$ cat config.mk
export PLATFORM = ihp-sg13g2
export DESIGN_NAME = ts_serial_deframer
export DESIGN_NICKNAME = d
export VERILOG_FILES = /design/src/rtl/ts_serial_deframer_pkg.sv /design/src/rtl/ts_serial_deframer_bit_sampler.sv /design/src/rtl/ts_serial_deframer.sv
export SDC_FILE = /design/constraint.sdc
export NUM_CORES = 1
export LEC_CHECK = 0
export BUFFER_PORTS_ARGS = -buffer_cell sg13g2_buf_2
export CAP_MARGIN = 25
export CORE_MARGIN = 18
export CORE_UTILIZATION = 40
export DETAILED_ROUTE_END_ITERATION = 8
export MAX_ROUTING_LAYER = Metal4
export PLACE_DENSITY = 0.58
export SLEW_MARGIN = 20
export SYNTH_ARGS = -nofsm -noshare
export SYNTH_HDL_FRONTEND = slang
export SYNTH_SLANG_ARGS = --single-unit
$ cat constraint.sdc
create_clock -name i_clk -period 1.6 [get_ports i_clk]
set_input_delay 0.08 -clock i_clk [delete_from_list [all_inputs] [get_ports i_clk]]
set_output_delay 0.08 -clock i_clk [all_outputs]
set_load 0.02 [all_outputs]
$ cat src/rtl/ts_serial_deframer_pkg.sv
// rtl/ts_serial_deframer_pkg.sv - shared constants, state encoding and helpers for the TS deframer
package ts_pkg;

  localparam int         TS_PKT_LEN   = 188;
  localparam logic [7:0] TS_SYNC_BYTE = 8'h47;
  localparam int         TS_PID_W     = 13;

  typedef enum logic [1:0] {
    HUNT,
    VERIFY,
    LOCKED
  } ts_state_e;

  function automatic logic [15:0] sat_inc16(input logic [15:0] v);
    return (v == 16'hFFFF) ? v : v + 16'd1;
  endfunction

endpackage

$ cat src/rtl/ts_serial_deframer_bit_sampler.sv
// rtl/ts_serial_deframer_bit_sampler.sv - oversampling front end: synchronizers, ts_clk fall detect, MSB-first shifter
module ts_bit_sampler (
  input  logic       i_clk,
  input  logic       i_rst_n,
  input  logic       i_ts_clk,
  input  logic       i_ts_valid,
  input  logic       i_ts_sync,
  input  logic       i_ts_d0,
  input  logic       i_hunt,
  output logic [7:0] o_byte,
  output logic       o_byte_done,
  output logic       o_sync_at_msb
);

  logic [2:0] r_clk_sync;
  logic [1:0] r_valid_sync;
  logic [1:0] r_sync_sync;
  logic [1:0] r_d0_sync;
  logic [6:0] r_shift;
  logic [2:0] r_bit_cnt;
  logic       r_msb_sync;
  logic       w_sample;
  logic       w_realign;

  // ts_clk gets one extra stage so its fall lines up with the 2-stage data path
  assign w_sample    = r_clk_sync[2] & ~r_clk_sync[1] & r_valid_sync[1];
  assign w_realign   = w_sample & i_hunt & r_sync_sync[1];
  assign o_byte      = {r_shift, r_d0_sync[1]};
  assign o_byte_done = w_sample & ~w_realign & (r_bit_cnt == 3'd7);
  assign o_sync_at_msb = r_msb_sync;

  always_ff @(posedge i_clk or negedge i_rst_n) begin
    if (!i_rst_n) begin
      r_clk_sync   <= '0;
      r_valid_sync <= '0;
      r_sync_sync  <= '0;
      r_d0_sync    <= '0;
      r_shift      <= '0;
      r_bit_cnt    <= '0;
      r_msb_sync   <= 1'b0;
    end else begin
      r_clk_sync   <= {r_clk_sync[1:0], i_ts_clk};
      r_valid_sync <= {r_valid_sync[0], i_ts_valid};
      r_sync_sync  <= {r_sync_sync[0], i_ts_sync};
      r_d0_sync    <= {r_d0_sync[0], i_ts_d0};
      if (w_sample) begin
        r_shift <= {r_shift[5:0], r_d0_sync[1]};
        if (w_realign) begin
          r_bit_cnt  <= 3'd1;
          r_msb_sync <= 1'b1;
        end else begin
          r_bit_cnt <= r_bit_cnt + 3'd1;
          if (r_bit_cnt == 3'd0)
            r_msb_sync <= 1'b0;
        end
      end
    end
  end

endmodule

$ cat src/rtl/ts_serial_deframer.sv
// rtl/ts_serial_deframer.sv - serial MPEG-TS deframer with 188-byte packet lock; TS_PID_FILTER_EN adds PID filtering
module ts_serial_deframer
  import ts_pkg::*;
#(
  parameter int         PKT_LEN    = TS_PKT_LEN,
  parameter logic [7:0] SYNC_BYTE  = TS_SYNC_BYTE,
  parameter int         LOCK_CNT   = 3,
  parameter int         UNLOCK_CNT = 2
) (
  input  logic        i_clk,
  input  logic        i_rst_n,
  input  logic        i_ts_clk,
  input  logic        i_ts_valid,
  input  logic        i_ts_sync,
  input  logic        i_ts_d0,
`ifdef TS_PID_FILTER_EN
  input  logic [TS_PID_W-1:0] i_pid_sel,
  input  logic        i_pid_filt_on,
`endif
  output logic [7:0]  o_out_data,
  output logic        o_out_valid,
  output logic        o_out_sop,
  output logic        o_out_eop,
  output logic        o_locked,
  output logic [15:0] o_pkt_cnt,
  output logic [15:0] o_err_cnt
);

  localparam int CNT_W  = $clog2(PKT_LEN);
  localparam int GOOD_W = $clog2(LOCK_CNT + 1);
  localparam int MISS_W = $clog2(UNLOCK_CNT + 1);

  ts_state_e         r_state, w_state_nxt;
  logic [CNT_W-1:0]  r_byte_cnt, w_byte_cnt_nxt, w_cnt_inc;
  logic [GOOD_W-1:0] r_good, w_good_nxt;
  logic [MISS_W-1:0] r_miss, w_miss_nxt;
  logic [7:0]        w_byte;
  logic              w_byte_done, w_sync_at_msb, w_sync_ok, w_at_sop, w_at_eop;
  logic              w_emit, w_err_inc;
  logic [7:0]        w_out_data;
  logic              w_out_valid, w_out_sop, w_out_eop;
  logic [7:0]        r_out_data;
  logic              r_out_valid, r_out_sop, r_out_eop;
  logic [15:0]       r_pkt_cnt, r_err_cnt;

  ts_bit_sampler u_sampler (
    .i_clk         (i_clk),
    .i_rst_n       (i_rst_n),
    .i_ts_clk      (i_ts_clk),
    .i_ts_valid    (i_ts_valid),
    .i_ts_sync     (i_ts_sync),
    .i_ts_d0       (i_ts_d0),
    .i_hunt        (r_state == HUNT),
    .o_byte        (w_byte),
    .o_byte_done   (w_byte_done),
    .o_sync_at_msb (w_sync_at_msb)
  );

  assign w_sync_ok = (w_byte == SYNC_BYTE);
  assign w_at_sop  = (r_byte_cnt == '0);
  assign w_at_eop  = (r_byte_cnt == CNT_W'(PKT_LEN - 1));
  assign w_cnt_inc = w_at_eop ? '0 : r_byte_cnt + 1'b1;

  always_ff @(posedge i_clk or negedge i_rst_n) begin
    if (!i_rst_n) r_state <= HUNT;
    else          r_state <= w_state_nxt;
  end

  always_comb begin
    w_state_nxt    = r_state;
    w_byte_cnt_nxt = r_byte_cnt;
    w_good_nxt     = r_good;
    w_miss_nxt     = r_miss;
    w_emit         = 1'b0;
    w_err_inc      = 1'b0;
    if (w_byte_done) begin
      case (r_state)
        HUNT: begin
          if (w_sync_at_msb && w_sync_ok) begin
            w_state_nxt    = VERIFY;
            w_byte_cnt_nxt = CNT_W'(1);
            w_good_nxt     = GOOD_W'(1);
          end
        end
        VERIFY: begin
          w_byte_cnt_nxt = w_cnt_inc;
          if (w_at_sop) begin
            if (!w_sync_ok) begin
              w_state_nxt = HUNT;
              w_good_nxt  = '0;
            end else if (r_good + 1'b1 == GOOD_W'(LOCK_CNT)) begin
              // the sync byte that completes lock opens the first delivered packet
              w_state_nxt = LOCKED;
              w_miss_nxt  = '0;
              w_emit      = 1'b1;
            end else begin
              w_good_nxt = r_good + 1'b1;
            end
          end
        end
        LOCKED: begin
          w_byte_cnt_nxt = w_cnt_inc;
          w_emit         = 1'b1;
          if (w_at_sop) begin
            if (w_sync_ok) begin
              w_miss_nxt = '0;
            end else begin
              w_err_inc  = 1'b1;
              w_miss_nxt = r_miss + 1'b1;
              if (r_miss + 1'b1 == MISS_W'(UNLOCK_CNT)) begin
                w_state_nxt = HUNT;
                w_emit      = 1'b0;
                w_good_nxt  = '0;
                w_miss_nxt  = '0;
              end
            end
          end
        end
        default: w_state_nxt = HUNT;
      endcase
    end
  end

`ifdef TS_PID_FILTER_EN
  logic [2:0][7:0]     r_dl_data;
  logic [2:0]          r_dl_sop, r_dl_eop, r_dl_vld;
  logic [4:0]          r_pid_hi;
  logic [TS_PID_W-1:0] r_pid_sel;
  logic                r_pass_new, r_pass_cur, w_pass_out;

  // a sop leaving the line belongs to the packet whose PID was just resolved at byte 2
  assign w_pass_out  = r_dl_sop[2] ? r_pass_new : r_pass_cur;
  assign w_out_valid = w_emit & r_dl_vld[2] & w_pass_out;
  assign w_out_data  = r_dl_data[2];
  assign w_out_sop   = r_dl_sop[2];
  assign w_out_eop   = r_dl_eop[2];

  always_ff @(posedge i_clk or negedge i_rst_n) begin
    if (!i_rst_n) begin
      r_dl_data  <= '0;
      r_dl_sop   <= '0;
      r_dl_eop   <= '0;
      r_dl_vld   <= '0;
      r_pid_hi   <= '0;
      r_pid_sel  <= '0;
      r_pass_new <= 1'b0;
      r_pass_cur <= 1'b0;
    end else if (w_state_nxt != LOCKED) begin
      r_dl_vld <= '0;
    end else if (w_emit) begin
      r_dl_data  <= {r_dl_data[1:0], w_byte};
      r_dl_sop   <= {r_dl_sop[1:0], w_at_sop};
      r_dl_eop   <= {r_dl_eop[1:0], w_at_eop};
      r_dl_vld   <= {r_dl_vld[1:0], 1'b1};
      r_pass_cur <= w_pass_out;
      if (w_at_sop)
        r_pid_sel <= i_pid_sel;
      if (r_byte_cnt == CNT_W'(1))
        r_pid_hi <= w_byte[4:0];
      if (r_byte_cnt == CNT_W'(2))
        r_pass_new <= !i_pid_filt_on || ({r_pid_hi, w_byte} == r_pid_sel);
    end
  end
`else
  assign w_out_valid = w_emit;
  assign w_out_data  = w_byte;
  assign w_out_sop   = w_at_sop;
  assign w_out_eop   = w_at_eop;
`endif

  always_ff @(posedge i_clk or negedge i_rst_n) begin
    if (!i_rst_n) begin
      r_byte_cnt  <= '0;
      r_good      <= '0;
      r_miss      <= '0;
      r_out_data  <= '0;
      r_out_valid <= 1'b0;
      r_out_sop   <= 1'b0;
      r_out_eop   <= 1'b0;
      r_pkt_cnt   <= '0;
      r_err_cnt   <= '0;
    end else begin
      r_byte_cnt  <= w_byte_cnt_nxt;
      r_good      <= w_good_nxt;
      r_miss      <= w_miss_nxt;
      r_out_valid <= w_out_valid;
      r_out_sop   <= w_out_valid & w_out_sop;
      r_out_eop   <= w_out_valid & w_out_eop;
      if (w_out_valid)
        r_out_data <= w_out_data;
      if (w_out_valid && w_out_eop)
        r_pkt_cnt <= sat_inc16(r_pkt_cnt);
      if (w_err_inc)
        r_err_cnt <= sat_inc16(r_err_cnt);
    end
  end

  assign o_out_data  = r_out_data;
  assign o_out_valid = r_out_valid;
  assign o_out_sop   = r_out_sop;
  assign o_out_eop   = r_out_eop;
  assign o_locked    = (r_state == LOCKED);
  assign o_pkt_cnt   = r_pkt_cnt;
  assign o_err_cnt   = r_err_cnt;

endmodule

==> flow_summary.rst, run 1 <==
.. list-table::
   :header-rows: 1

   * - Metric
     - Value
   * - Maximum capacitance violations
     - 0
   * - Io pins
     - 50
   * - Num tapcells
     - 0
   * - Flop and latch count out of synthesis
     - 77
   * - Worst reg2reg setup slack
     - 140 ps
   * - Startpoint class of the critical path
     - flip-flop
   * - Most common cell in the synthesized netlist
     - sg13g2_dfrbpq_1
   * - Final RePlAce weighted congestion
     - 0.609
   * - Grt total ovfl
     - 0
   * - Total length of routed wires
     - 10.5 mm
   * - Post-synthesis instance area
     - ~6500 sq um
   * - Final setup violation count
     - 0
   * - Synthesized area per cell
     - a little under 20 sq um
   * - R2r startpoint
     - r_byte_cnt[4]
   * - Clock tree from TritonCTS
     - built
   * - Critical path class
     - flip-flop to flip-flop
   * - Antenna violations before repair
     - 0
   * - Startpoint of the worst hold path
     - u_sampler.r_clk_sync[0]
   * - CP arrival
     - 1680 ps
   * - Worst Hold Depth
     - 0
   * - Peak clock frequency supported by timing
     - 0.683 GHz
   * - Number of port buffers
     - 49
   * - Initial core utilization
     - 0.410
   * - Area of combinational cells with multiple inputs
     - 2560 sq um
   * - Maximum buffer depth of the clock tree
     - 2
   * - Peak supply drop
     - a little under 7000 uV
   * - Setup TNS
     - 0 ps
   * - Placed wire-length estimate
     - 7.94 mm
   * - Critical Path Slowest Stage Cell
     - sg13g2_nor4_1
   * - Detailed Route Iter0 Violations
     - 145
   * - Setup Skew
     - around 5.2 ps
   * - RSZ-0062 raised after global routing
     - no
   * - Clock transition at the registers of the reported paths
     - approximately 30 ps
   * - H-tree depth reported by CTS
     - 4
   * - First-pass detailed-route iteration total
     - 4
   * - Largest incremental delay on the critical path
     - between 200 and 300 ps
   * - Die X-Extent
     - ~160 microns
   * - Final Max Slew Viols
     - 0
   * - TritonCTS sink count
     - slightly below 80
   * - GRT Overall Usage
     - 0.0770
   * - Post-synth net total
     - about 350
   * - Overall via count from detail_route
     - 2729
   * - Net count, final
     - 449
   * - Worst hold path type
     - flip-flop to flip-flop
   * - Number of cells on the worst reg-to-reg path
     - 7
   * - Register Area
     - between 3000 and 4000 sq um
   * - Critical R2R Capture
     - o_out_data[1]
   * - Cell count after synthesis
     - approximately 340
   * - Synth warnings
     - 1
   * - Most Frequent Cell on Critical Path
     - sg13g2_buf_1
   * - Final hold violations
     - 0
   * - Core outline area
     - between 15000 and 20000 sq um
   * - Failing checks
     - fanout limit
   * - Part of the cycle the worst path needs
     - 0.915
   * - Commonest cells in the netlist
     - sg13g2_dfrbpq_1, sg13g2_nand2_1, sg13g2_o21ai_1, sg13g2_nor2_1, sg13g2_nand3_1
   * - Headroom to the max-slew limit
     - 0.889
   * - Primary FF master, synth
     - sg13g2_dfrbpq_1
   * - Run status
     - finished with violations
   * - Maximum fanout count along the critical path
     - 5
   * - P_leak
     - 551 nW
   * - Min Clock Period, post-route
     - 1460 ps
   * - Number of max-fanout violations in the final report
     - 1
   * - Wire length of the first global-routing pass
     - about 17 mm
   * - Residual DRC count
     - 0
   * - Clock latency of the later-clocked register in the worst-skew pair
     - 330 ps
   * - Tightest Pin Transition
     - approximately 280 ps
   * - Final standard cell count with taps included and fillers excluded
     - between 400 and 500
   * - Vias in the first global route
     - approximately 2800
   * - Leading cell types by total area after synthesis
     - sg13g2_dfrbpq_1, sg13g2_mux2_1, sg13g2_o21ai_1
   * - Chain of cells forming the critical path
     - nor4_1, and2_1, buf_1, nand2_1, o21ai_1, buf_1, mux2_1
   * - Number of fillers in the final layout
     - ~900
   * - Sort of element at the end of the critical path
     - flip-flop
   * - Number of placement rows
     - 33
   * - Placed Cells
     - a little over 400
   * - Total CTS buffers
     - 17
   * - Pin count of the biggest net entering global routing
     - 17
   * - Share of the synthesized area in the top cell type
     - 0.579
   * - Total power consumption of the routed design
     - about 4.5 mW
   * - Layout-stage area growth over the synthesis result
     - 17.4%
   * - Req. time, crit path
     - ~1800 ps
   * - Share of final-layout standard cells stronger than drive strength 1
     - 0.176
   * - Diodes inserted
     - 0
   * - Library cell with the largest summed area after synthesis
     - sg13g2_dfrbpq_1
   * - Hold_ws
     - 193 ps
   * - Library cell used as clock root buffer
     - sg13g2_buf_4
   * - Cts repair resizes
     - 0
   * - Library cells used by synthesis
     - 33
   * - Die height
     - about 160 microns
   * - Pwr Density
     - 585 nW/um^2
   * - Sequential element share of the synthesized area
     - 0.579
   * - Hold Path Sink
     - u_sampler.r_clk_sync[1]
   * - Detailed-route vias per instance
     - 6.15
   * - Area of the die
     - about 27000 sq um
   * - WL/cell
     - ~24 microns
   * - Antenna violation net count after detailed routing
     - 0
-- cells in the final DEF, fill, tap and decap left out, types with 4 or more instances in the layout --
cell / netlist / routed
sg13g2_and3_1: 4 / 4
sg13g2_or2_1: 4 / 4
sg13g2_and4_1: 6 / 6
sg13g2_a21o_1: 7 / 7
sg13g2_nand3_1: 19 / 19
sg13g2_nor2b_1: 5 / 5
sg13g2_nor4_1: 9 / 9
sg13g2_buf_8: 1 / 16
sg13g2_buf_1: 4 / 36
sg13g2_nand2_1: 28 / 28
sg13g2_buf_2: 0 / 51
sg13g2_a21oi_1: 16 / 16
sg13g2_nand4_1: 8 / 8
sg13g2_dlygate4sd3_1: 0 / 5
sg13g2_mux2_1: 17 / 17
sg13g2_and2_1: 7 / 7
sg13g2_xor2_1: 12 / 12
sg13g2_nor3_1: 10 / 10
sg13g2_inv_1: 15 / 18
sg13g2_xnor2_1: 14 / 14
sg13g2_dfrbpq_1: 77 / 77
sg13g2_nand2b_1: 13 / 13
sg13g2_o21ai_1: 23 / 23
sg13g2_nor2_1: 21 / 21
-- timing repair --
item,4_1_cts,5_1_grt
hold buffers,5,0
endpoints found under the setup margin,0,16
setup buffers,0,9
endpoints found under the hold margin,7,0
-- flip-flops by register name, summed over array words and instances (netlist names), 3 cells and up --
register,flops
o_err_cnt,16
o_out_data,8
o_pkt_cnt,16
r_byte_cnt,8
u_sampler.r_bit_cnt,3
u_sampler.r_clk_sync,3
u_sampler.r_shift,7
-- worst max-delay path: cells and delay by family, from the launching register on --
| family | cells | cell delay (ps) |
|---|---|---|
| AOI/OAI and AO/OA | 1 | 150 |
| buffers and inverters | 2 | 300 |
| DFF | 1 | 180 |
| muxes | 1 | 190 |
| and+or+nand+nor | 3 | 530 |
-- per-stage QoR --
stage          setup slack [ps]   util  instance area, sq um
2_1_floorplan               294      -                  6510
4_1_cts                    43.6  0.477                  7570
5_1_grt                    3.54  0.482                  7640
6_report                    136  0.482                  7640
3_5_place_dp               60.2  0.446                  7080
3_3_place_gp               56.7  0.446                  7080
-- metal layers --
metal / GRT usage / wire (microns)
Metal2: 0.132 / 5240
Metal3: 0.0943 / 4970
Metal4: 0 / 302
Metal5: - / 0
-- power by group --
| group | internal, mW | switching (mW) | total [mW] |
|---|---|---|---|
| sequential | 2.77 | 0.0939 | 2.87 |
| combinational | 0.155 | 0.192 | 0.347 |
| clock | 0.758 | 0.498 | 1.26 |
| total | 3.69 | 0.784 | 4.47 |
-- worst max-delay path by stage --
stage                      startpoint             to  slack, ps  cells after the start
2_1_floorplan  u_sampler.r_bit_cnt[0]   o_pkt_cnt[8]        290                      6
3_3_place_gp   u_sampler.r_bit_cnt[0]  o_out_data[0]         60                      6
3_5_place_dp   u_sampler.r_bit_cnt[0]  o_out_data[1]         60                      6
4_1_cts        u_sampler.r_bit_cnt[0]  o_out_data[0]         40                      6
5_1_grt                 r_byte_cnt[1]  o_out_data[5]          4                      7
6_report                r_byte_cnt[4]  o_out_data[1]        140                      7
-- cell type report --
type	instances	area share
multi-input cells	239	0.335
clock inverters	3	0.00214
flip-flops and latches	77	0.494
inverters	15	0.0107
repair buffers	93	0.107
clock buffers	17	0.0513
-- logic make-up after synthesis --
logic type | count (synthesis) | share of synthesized area
AND/OR/NAND/NOR | 147 | 0.214
flip-flops | 77 | 0.579
AO/OA/AOI/OAI | 49 | 0.0741
XOR/XNOR | 26 | 0.0580
buffers and inverters | 23 | 0.0273
multiplexers | 17 | 0.0474
No activity file was read; power rests on OpenSTA's default activity.
==> inputs of run 2 (changes only) <==
--- a/config.mk
+++ b/config.mk
@@ -5,9 +5,10 @@
 export SDC_FILE = /design/constraint.sdc
 export NUM_CORES = 1
 export LEC_CHECK = 0
+export ABC_AREA = 1
 export BUFFER_PORTS_ARGS = -buffer_cell sg13g2_buf_2
 export CAP_MARGIN = 25
-export CORE_MARGIN = 18
+export CORE_MARGIN = 22
 export CORE_UTILIZATION = 40
 export DETAILED_ROUTE_END_ITERATION = 8
 export MAX_ROUTING_LAYER = Metal4
==> flow_summary.rst, run 2 <==
.. list-table::
   :header-rows: 1

   * - Metric
     - Value
   * - RSZ-0062 raised after global routing
     - yes (was no)
   * - Most frequent cells in the layout
     - sg13g2_buf_1, sg13g2_dfrbpq_1, sg13g2_nand2_1 (was sg13g2_dfrbpq_1, sg13g2_buf_2, sg13g2_buf_1)
   * - Core outline area
     - 16000 sq um (was 15900 sq um)
   * - Clock group share of total power
     - 0.326 (was 0.281)
   * - Clock latency of the later-clocked register in the worst-skew pair
     - 330 ps (about the same)
   * - Maximum capacitance violations
     - 0 (unchanged)
   * - Leading cell type in the layout, fill and taps excluded
     - sg13g2_buf_1 (was sg13g2_dfrbpq_1)
   * - Number of port buffers
     - 49 (unchanged)
   * - Leading cell types by total area after synthesis
     - sg13g2_dfrbpq_1, sg13g2_nand2_1, sg13g2_nand3_1 (was sg13g2_dfrbpq_1, sg13g2_mux2_1, sg13g2_o21ai_1)
   * - Sort of element at the end of the critical path
     - flip-flop (unchanged)
   * - Part of the cycle the worst path needs
     - 0.978 (was 0.915)
   * - Clock tree from TritonCTS
     - built (unchanged)
   * - Post-synthesis instance area
     - 6640 sq um (was 6510 sq um)
   * - Detailed-route vias per instance
     - 5.41 (was 6.15)
   * - Clock transition at the registers of the reported paths
     - 30 ps (about the same)
   * - Commonest cells in the netlist
     - sg13g2_dfrbpq_1, sg13g2_nand2_1, sg13g2_inv_1, sg13g2_nor2_1, sg13g2_nand3_1 (was sg13g2_dfrbpq_1, sg13g2_nand2_1, sg13g2_o21ai_1, sg13g2_nor2_1, sg13g2_nand3_1)
   * - Req. time, crit path
     - 1820 ps (was 1810 ps)
   * - First-pass detailed-route iteration total
     - 4 (unchanged)
   * - Synth warnings
     - 1 (unchanged)
   * - Dominant combinational cell family by area after synthesis
     - simple AND/OR/NAND/NOR gates (unchanged)
   * - Library cell with the largest summed area after synthesis
     - sg13g2_dfrbpq_1 (unchanged)
   * - P_leak
     - 521 nW (was 551 nW)
   * - Mux share of post-synthesis cell area
     - 0.00547 (was 0.0474)
   * - Design internal power
     - 3.59 mW (was 3.69 mW)
   * - Residual DRC count
     - 0 (unchanged)
   * - Portion of total power attributed to sequential cells
     - 0.643 (was 0.641)
   * - Vias in the first global route
     - 3285 (was 2847)
   * - Basic-gate share of the synthesized area counting and, or, nand and nor cells
     - 0.255 (was 0.214)
   * - Cell count after synthesis
     - 407 (was 339)
   * - Grt total ovfl
     - 0 (unchanged)
   * - Tightest Pin Transition
     - 243 ps (was 279 ps)
   * - Min Clock Period, post-route
     - 1560 ps (was 1460 ps)
   * - Headroom to the max-slew limit
     - 0.903 (was 0.889)
   * - Maximum buffer depth of the clock tree
     - 2 (unchanged)
   * - Total length of routed wires
     - 11.9 mm (was 10.5 mm)
   * - Num tapcells
     - 0 (unchanged)
   * - Io pins
     - 50 (unchanged)
   * - Number of max-fanout violations in the final report
     - 1 (unchanged)
   * - Library cell used as clock root buffer
     - sg13g2_buf_4 (unchanged)
   * - Share of the synthesized area in the top cell type
     - 0.568 (was 0.579)
   * - Number of placement rows
     - 33 (unchanged)
   * - Final RePlAce weighted congestion
     - 0.627 (was 0.609)
   * - Run status
     - finished with violations (unchanged)
   * - Placed wire-length estimate
     - 8.64 mm (was 7.94 mm)
   * - Total power consumption of the routed design
     - 4.25 mW (was 4.47 mW)
   * - Share of final-layout standard cells stronger than drive strength 1
     - 0.207 (was 0.176)
   * - Library cells used by synthesis
     - 27 (was 33)
   * - H-tree depth reported by CTS
     - 4 (unchanged)
   * - Failing checks
     - fanout limit (unchanged)
   * - Initial core utilization
     - 0.414 (was 0.410)
   * - Synthesized area per cell
     - 16.3 sq um (was 19.2 sq um)
   * - Area of the die
     - 29900 sq um (was 26800 sq um)
   * - Final setup violation count
     - 0 (unchanged)
   * - GRT Overall Usage
     - 0.0764 (was 0.0770)
   * - Detailed Route Iter0 Violations
     - 78 (was 145)
   * - XOR/XNOR share of the synthesized area
     - 0.0481 (was 0.0580)
   * - Logic gate share of total power
     - 0.032 (was 0.078)
   * - Overall via count from detail_route
     - 3036 (was 2729)
   * - Fraction of the mapped netlist area in compound gates
     - 0.0691 (was 0.0741)
   * - Pwr Density
     - 508 nW/um^2 (was 585 nW/um^2)
   * - Switching component of the power
     - 660 uW (was 784 uW)
   * - Final hold violations
     - 0 (unchanged)
   * - Post-synth net total
     - 413 (was 345)
   * - Total CTS buffers
     - 17 (unchanged)
   * - Sequential element share of the synthesized area
     - 0.568 (was 0.579)
   * - Antenna violation net count after detailed routing
     - 0 (unchanged)
   * - Maximum fanout count along the critical path
     - 3 (was 5)
   * - Layout-stage area growth over the synthesis result
     - 25.9% (was 17.4%)
   * - Die X-Extent
     - 173 microns (was 164 microns)
   * - Diodes inserted
     - 0 (unchanged)
   * - Net count, final
     - 554 (was 449)
   * - Setup Skew
     - 4.56 ps (was 5.24 ps)
   * - CP arrival
     - 1780 ps (was 1680 ps)
   * - Setup TNS
     - 0 ps (unchanged)
   * - TritonCTS sink count
     - 77 (unchanged)
   * - Most common cell in the synthesized netlist
     - sg13g2_dfrbpq_1 (unchanged)
   * - Peak supply drop
     - 5730 uV (was 6890 uV)
   * - WL/cell
     - 21.2 microns (was 23.7 microns)
   * - Peak clock frequency supported by timing
     - 0.639 GHz (was 0.683 GHz)
   * - Pin count of the biggest net entering global routing
     - 17 (unchanged)
   * - Antenna violations before repair
     - 0 (unchanged)
   * - Worst hold path type
     - primary input to asynchronous set/reset pin (was flip-flop to flip-flop)
   * - Startpoint class of the critical path
     - flip-flop (unchanged)
   * - Flop and latch count out of synthesis
     - 77 (unchanged)
   * - Wire length of the first global-routing pass
     - 19.3 mm (was 16.9 mm)
   * - Critical path class
     - flip-flop to flip-flop (unchanged)
   * - Final Max Slew Viols
     - 0 (unchanged)
   * - Primary FF master, synth
     - sg13g2_dfrbpq_1 (unchanged)
   * - Die height
     - 173 microns (was 164 microns)
   * - Switching share of total power
     - 0.155 (was 0.175)
-- run 2: cell count changes in the layout (fill, tap and decap cells not counted), moves of 7 or more --
cell	change
sg13g2_nand2_1	+39
sg13g2_mux2_1	-15
sg13g2_nor2_1	+13
sg13g2_nand2_2	+7
sg13g2_nand3_1	+13
sg13g2_buf_1	+37
sg13g2_nor2b_1	+9
sg13g2_inv_1	+31
sg13g2_nand2b_1	-8
sg13g2_xor2_1	-8
-- run 2: power by group through the flow --
stage	clock [mW]	sequential, mW	combinational (mW)
floorplan	0	2.74	0.0631
global placement	0	2.75	0.118
detailed placement	0	2.75	0.121
CTS	1.42	2.72	0.130
global route	1.50	2.73	0.157
finish	1.38	2.73	0.135
-- run 2: final timing paths --
check                                            start  slack [ps]  depth (start not counted)                      to
worst max-delay path                      o_err_cnt[0]          40                         12           o_err_cnt[14]
worst min-delay path                           i_rst_n         110                          2            o_pkt_cnt[2]
worst max register to register            o_err_cnt[0]          40                         12           o_err_cnt[14]
worst min register to register  u_sampler.r_d0_sync[0]         190                          0  u_sampler.r_d0_sync[1]
max in group asynchronous                      i_rst_n        1140                          3           o_out_data[4]
min in group i_clk              u_sampler.r_d0_sync[0]         190                          0  u_sampler.r_d0_sync[1]
-- run 2: worst max-delay path: stages (launching register included) --
cell and delay, ps:
sg13g2_dfrbpq_1 190, sg13g2_nand2_2 80, sg13g2_nor3_2 120, sg13g2_nand4_1 180
sg13g2_buf_1 130, sg13g2_nor2_1 80, sg13g2_nand3_1 100, sg13g2_nor2b_1 120
sg13g2_nand3_1 120, sg13g2_nor2_1 100, sg13g2_nand3_1 110, sg13g2_nor2_1 70
sg13g2_nor2_1 40
-- run 2: what timing repair did --
action,4_1_cts,5_1_grt
setup buffers,2,19
pin swaps,1,15
endpoints found under the setup margin,7,34
gates resized for setup,0,24
hold buffers,4,0
hold endpoints to repair,4,0
-- run 2: cell families (layout without fill, tap and decap cells) --
group | count (synthesis) | after routing
buf+inv | 57 | 211
simple gates | 200 | 200
compound gates | 49 | 49
mux | 2 | 2
flops | 77 | 77
xor+xnor | 22 | 22
-- run 2: through the flow --
step / cells / cell area [sq um] / setup slack (ps) / hold WS, ps / utilization
2_1_floorplan: 407 / 6660 / -26.0 / 112 / -
3_3_place_gp: 504 / 7490 / 0.0585 / 171 / 0.467
3_5_place_dp: 504 / 7490 / -19.5 / 172 / 0.467
4_1_cts: 542 / 8080 / 39.4 / 115 / 0.503
5_1_grt: 561 / 8360 / -97.2 / 117 / 0.521
6_report: 561 / 8360 / 35.9 / 113 / 0.521
-- run 2: layer usage --
metal   track usage  wire length (microns)  share of wire  vias up
Metal5            -                      0              0        -
Metal4            0                     92         0.0077        0
Metal3       0.0891                   5220           0.44       22
Metal2        0.136                   6570           0.55     1332
Metal1            -                      -              -     1682
-- run 2: final cells by class --
type                    count  area [sq um]
repair buffers            132          1220
flip-flops and latches     77          3780
clock inverters             3          16.3
clock buffers              29           479
fillers                   940          7690
inverters                  47           258
multi-input cells         273          2600
==> inputs of run 3 (changes only) <==
--- a/config.mk
+++ b/config.mk
@@ -6,10 +6,12 @@
 export NUM_CORES = 1
 export LEC_CHECK = 0
 export ABC_AREA = 1
-export BUFFER_PORTS_ARGS = -buffer_cell sg13g2_buf_2
+export BUFFER_PORTS_ARGS = -buffer_cell sg13g2_buf_1
 export CAP_MARGIN = 25
 export CORE_MARGIN = 22
 export CORE_UTILIZATION = 40
+export CTS_BUF_LIST = sg13g2_buf_4 sg13g2_buf_8 sg13g2_buf_16
+export CTS_CLUSTER_DIAMETER = 200
 export DETAILED_ROUTE_END_ITERATION = 8
 export MAX_ROUTING_LAYER = Metal4
 export PLACE_DENSITY = 0.58
==> flow_summary.rst, run 3 (synthesis results as in run 2) <==
.. list-table::
   :header-rows: 1

   * - Metric
     - Value
   * - Run status
     - finished with violations (unchanged)
   * - Failing checks
     - fanout limit (unchanged)
   * - Portion of total power attributed to sequential cells
     - 0.537 (was 0.643)
   * - Switching component of the power
     - 774 uW (was 660 uW)
   * - Number of port buffers
     - 49 (unchanged)
   * - Diodes inserted
     - 0 (unchanged)
   * - Core outline area
     - 16000 sq um (unchanged)
   * - Initial core utilization
     - 0.414 (unchanged)
   * - Final setup violation count
     - 0 (unchanged)
   * - Number of max-fanout violations in the final report
     - 1 (unchanged)
   * - Library cell used as clock root buffer
     - sg13g2_buf_4 (unchanged)
   * - Maximum buffer depth of the clock tree
     - 2 (unchanged)
   * - Setup Skew
     - 3.03 ps (was 4.56 ps)
   * - Clock tree from TritonCTS
     - built (unchanged)
   * - Hold_ws
     - 70.3 ps (was 113 ps)
   * - Overall via count from detail_route
     - 3015 (was 3036)
   * - CP arrival
     - 1880 ps (was 1780 ps)
   * - Switching share of total power
     - 0.152 (was 0.155)
   * - Clock group share of total power
     - 0.436 (was 0.326)
   * - Residual DRC count
     - 0 (unchanged)
   * - Final cell area excluding filler cells
     - 8660 sq um (was 8360 sq um)
   * - Final hold violations
     - 0 (unchanged)
   * - Total Metal3 wirelength after detailed routing
     - 5.04 mm (was 5.22 mm)
   * - Final standard cell count with taps included and fillers excluded
     - 567 (was 561)
   * - Req. time, crit path
     - 1940 ps (was 1820 ps)
   * - Antenna violation net count after detailed routing
     - 0 (unchanged)
   * - Maximum fanout count along the critical path
     - 6 (was 3)
   * - Net count, final
     - 560 (was 554)
   * - Placed Cells
     - 501 (was 504)
   * - First-pass detailed-route iteration total
     - 4 (unchanged)
   * - Die height
     - 173 microns (unchanged)
   * - Instance area at placement
     - 7390 sq um (was 7490 sq um)
   * - Most frequent cells in the layout
     - sg13g2_buf_1, sg13g2_dfrbpq_1, sg13g2_nand2_1 (unchanged)
   * - Layout-stage area growth over the synthesis result
     - 30.5% (was 25.9%)
   * - Highest routed metal layer
     - Metal4 (unchanged)
   * - Pin count of the biggest net entering global routing
     - 17 (unchanged)
   * - Metal2 Wirelength
     - 6.45 mm (was 6.57 mm)
   * - Tightest Pin Transition
     - 331 ps (was 243 ps)
   * - Area of combinational cells with multiple inputs
     - 2600 sq um (about the same)
   * - Num tapcells
     - 0 (unchanged)
   * - Area of the die
     - 29900 sq um (unchanged)
   * - Detailed Route Iter0 Violations
     - 135 (was 78)
   * - Total power consumption of the routed design
     - 5.08 mW (was 4.25 mW)
   * - Placed wire-length estimate
     - 8.44 mm (was 8.64 mm)
   * - Design internal power
     - 4.30 mW (was 3.59 mW)
   * - Peak supply drop
     - 7190 uV (was 5730 uV)
   * - Register Area
     - 3780 sq um (about the same)
   * - Io pins
     - 50 (unchanged)
   * - Headroom to the max-slew limit
     - 0.868 (was 0.903)
   * - RSZ-0062 raised after global routing
     - yes (unchanged)
   * - H-tree depth reported by CTS
     - 4 (unchanged)
   * - Worst hold path type
     - primary input to flip-flop (was primary input to asynchronous set/reset pin)
   * - Antenna violations before repair
     - 0 (unchanged)
   * - Routed wire length on Metal4
     - 69 microns (was 92 microns)
   * - Logic gate share of total power
     - 0.027 (was 0.032)
   * - Vias in the first global route
     - 3191 (was 3285)
   * - TritonCTS sink count
     - 77 (unchanged)
   * - Die X-Extent
     - 173 microns (unchanged)
   * - Final WS setup
     - 62.2 ps (was 35.9 ps)
   * - Number of placement rows
     - 33 (unchanged)
   * - WL/cell
     - 20.4 microns (was 21.2 microns)
   * - P_leak
     - 512 nW (was 521 nW)
   * - Number of fillers in the final layout
     - 909 (was 940)
   * - Wire length of the first global-routing pass
     - 18.8 mm (was 19.3 mm)
   * - Clock latency of the later-clocked register in the worst-skew pair
     - 460 ps (was 330 ps)
   * - Total CTS buffers
     - 17 (unchanged)
   * - Total length of routed wires
     - 11.6 mm (was 11.9 mm)
   * - Leading cell type in the layout, fill and taps excluded
     - sg13g2_buf_1 (unchanged)
   * - Final RePlAce weighted congestion
     - 0.627 (about the same)
   * - Pre-CTS setup slack
     - 14.6 ps (was -19.5 ps)
   * - Detailed-route vias per instance
     - 5.32 (was 5.41)
   * - Min Clock Period, post-route
     - 1540 ps (was 1560 ps)
   * - Share of final-layout standard cells stronger than drive strength 1
     - 0.127 (was 0.207)
   * - Part of the cycle the worst path needs
     - 0.961 (was 0.978)
   * - GRT Overall Usage
     - 0.0751 (was 0.0764)
   * - Final Max Slew Viols
     - 0 (unchanged)
   * - Pwr Density
     - 586 nW/um^2 (was 508 nW/um^2)
   * - Critical path class
     - flip-flop to flip-flop (unchanged)
   * - Maximum capacitance violations
     - 0 (unchanged)
   * - Peak clock frequency supported by timing
     - 0.650 GHz (was 0.639 GHz)
   * - Sort of element at the end of the critical path
     - flip-flop (unchanged)
   * - Clock transition at the registers of the reported paths
     - 40 ps (was 30 ps)
   * - Startpoint class of the critical path
     - flip-flop (unchanged)
   * - Grt total ovfl
     - 0 (unchanged)
==> run 3: cell types whose count changed in the layout (fill, tap and decap cells not counted), moves of 11 or more <==
cell and change:
sg13g2_buf_8 -15, sg13g2_buf_2 -47, sg13g2_buf_16 +16, sg13g2_buf_1 +41, sg13g2_inv_1 +11
==> run 3: metal layers <==
layer   vias to the layer above  track usage
Metal1                     1696            -
Metal2                     1304        0.132
Metal3                       15       0.0889
Metal4                        0     0.000150
Metal5                        -            -
==> run 3: cell type report <==
type / instances / area share
clock inverter: 15 / 0.00942
clock buffer: 17 / 0.0854
sequential: 77 / 0.437
multi-input combinational: 273 / 0.301
timing repair buffer: 138 / 0.138
inverter: 47 / 0.0299
==> run 3: worst max-delay path, stage by stage, from the launching register on <==
cell and delay, ps:
sg13g2_dfrbpq_2 190, sg13g2_nand2_2 70, sg13g2_nor3_2 110, sg13g2_nand4_1 160, sg13g2_nor3_2 140, sg13g2_nand3_1 140
sg13g2_nor3_2 120, sg13g2_nand3_1 120, sg13g2_buf_1 100, sg13g2_nand2_2 70, sg13g2_buf_2 100, sg13g2_nand2_1 50
sg13g2_nand2_1 40
==> run 3: worst paths after layout <==
kind                                         startpoint                       to  slack [ps]  depth (start not counted)
worst max register to register             o_err_cnt[0]             o_err_cnt[6]          60                         12
max in group asynchronous                       i_rst_n             o_pkt_cnt[8]         840                          4
min in group asynchronous                       i_rst_n             o_err_cnt[2]         290                          2
worst min register to register  u_sampler.r_clk_sync[0]  u_sampler.r_clk_sync[1]         190                          0
worst max-delay path                       o_err_cnt[0]             o_err_cnt[6]          60                         12
worst min-delay path                           i_ts_clk  u_sampler.r_clk_sync[0]          70                          2
==> run 3: timing repair <==
| action | in CTS | in global routing |
|---|---|---|
| setup endpoints to repair | 3 | 46 |
| setup buffers | 2 | 27 |
| gates resized for setup | 1 | 30 |
| hold endpoints to repair | 8 | 0 |
| hold buffers | 5 | 0 |
| pin swaps | 0 | 17 |
==> run 3: metrics by stage <==
step	util	TNS, ps
3_5_place_dp	0.460	0
5_1_grt	0.540	-1040
3_3_place_gp	0.460	0
6_report	0.540	0
2_1_floorplan	-	-219
4_1_cts	0.518	0
==> run 3: power by group through the flow <==
| stage | Sequential (mW) | Clock [mW] | Combinational (mW) |
|---|---|---|---|
| floorplan | 2.74 | 0 | 0.0631 |
| global placement | 2.75 | 0 | 0.120 |
| detailed placement | 2.75 | 0 | 0.120 |
| CTS | 2.72 | 2.27 | 0.131 |
| global route | 2.73 | 2.36 | 0.154 |
| finish | 2.73 | 2.21 | 0.137 |
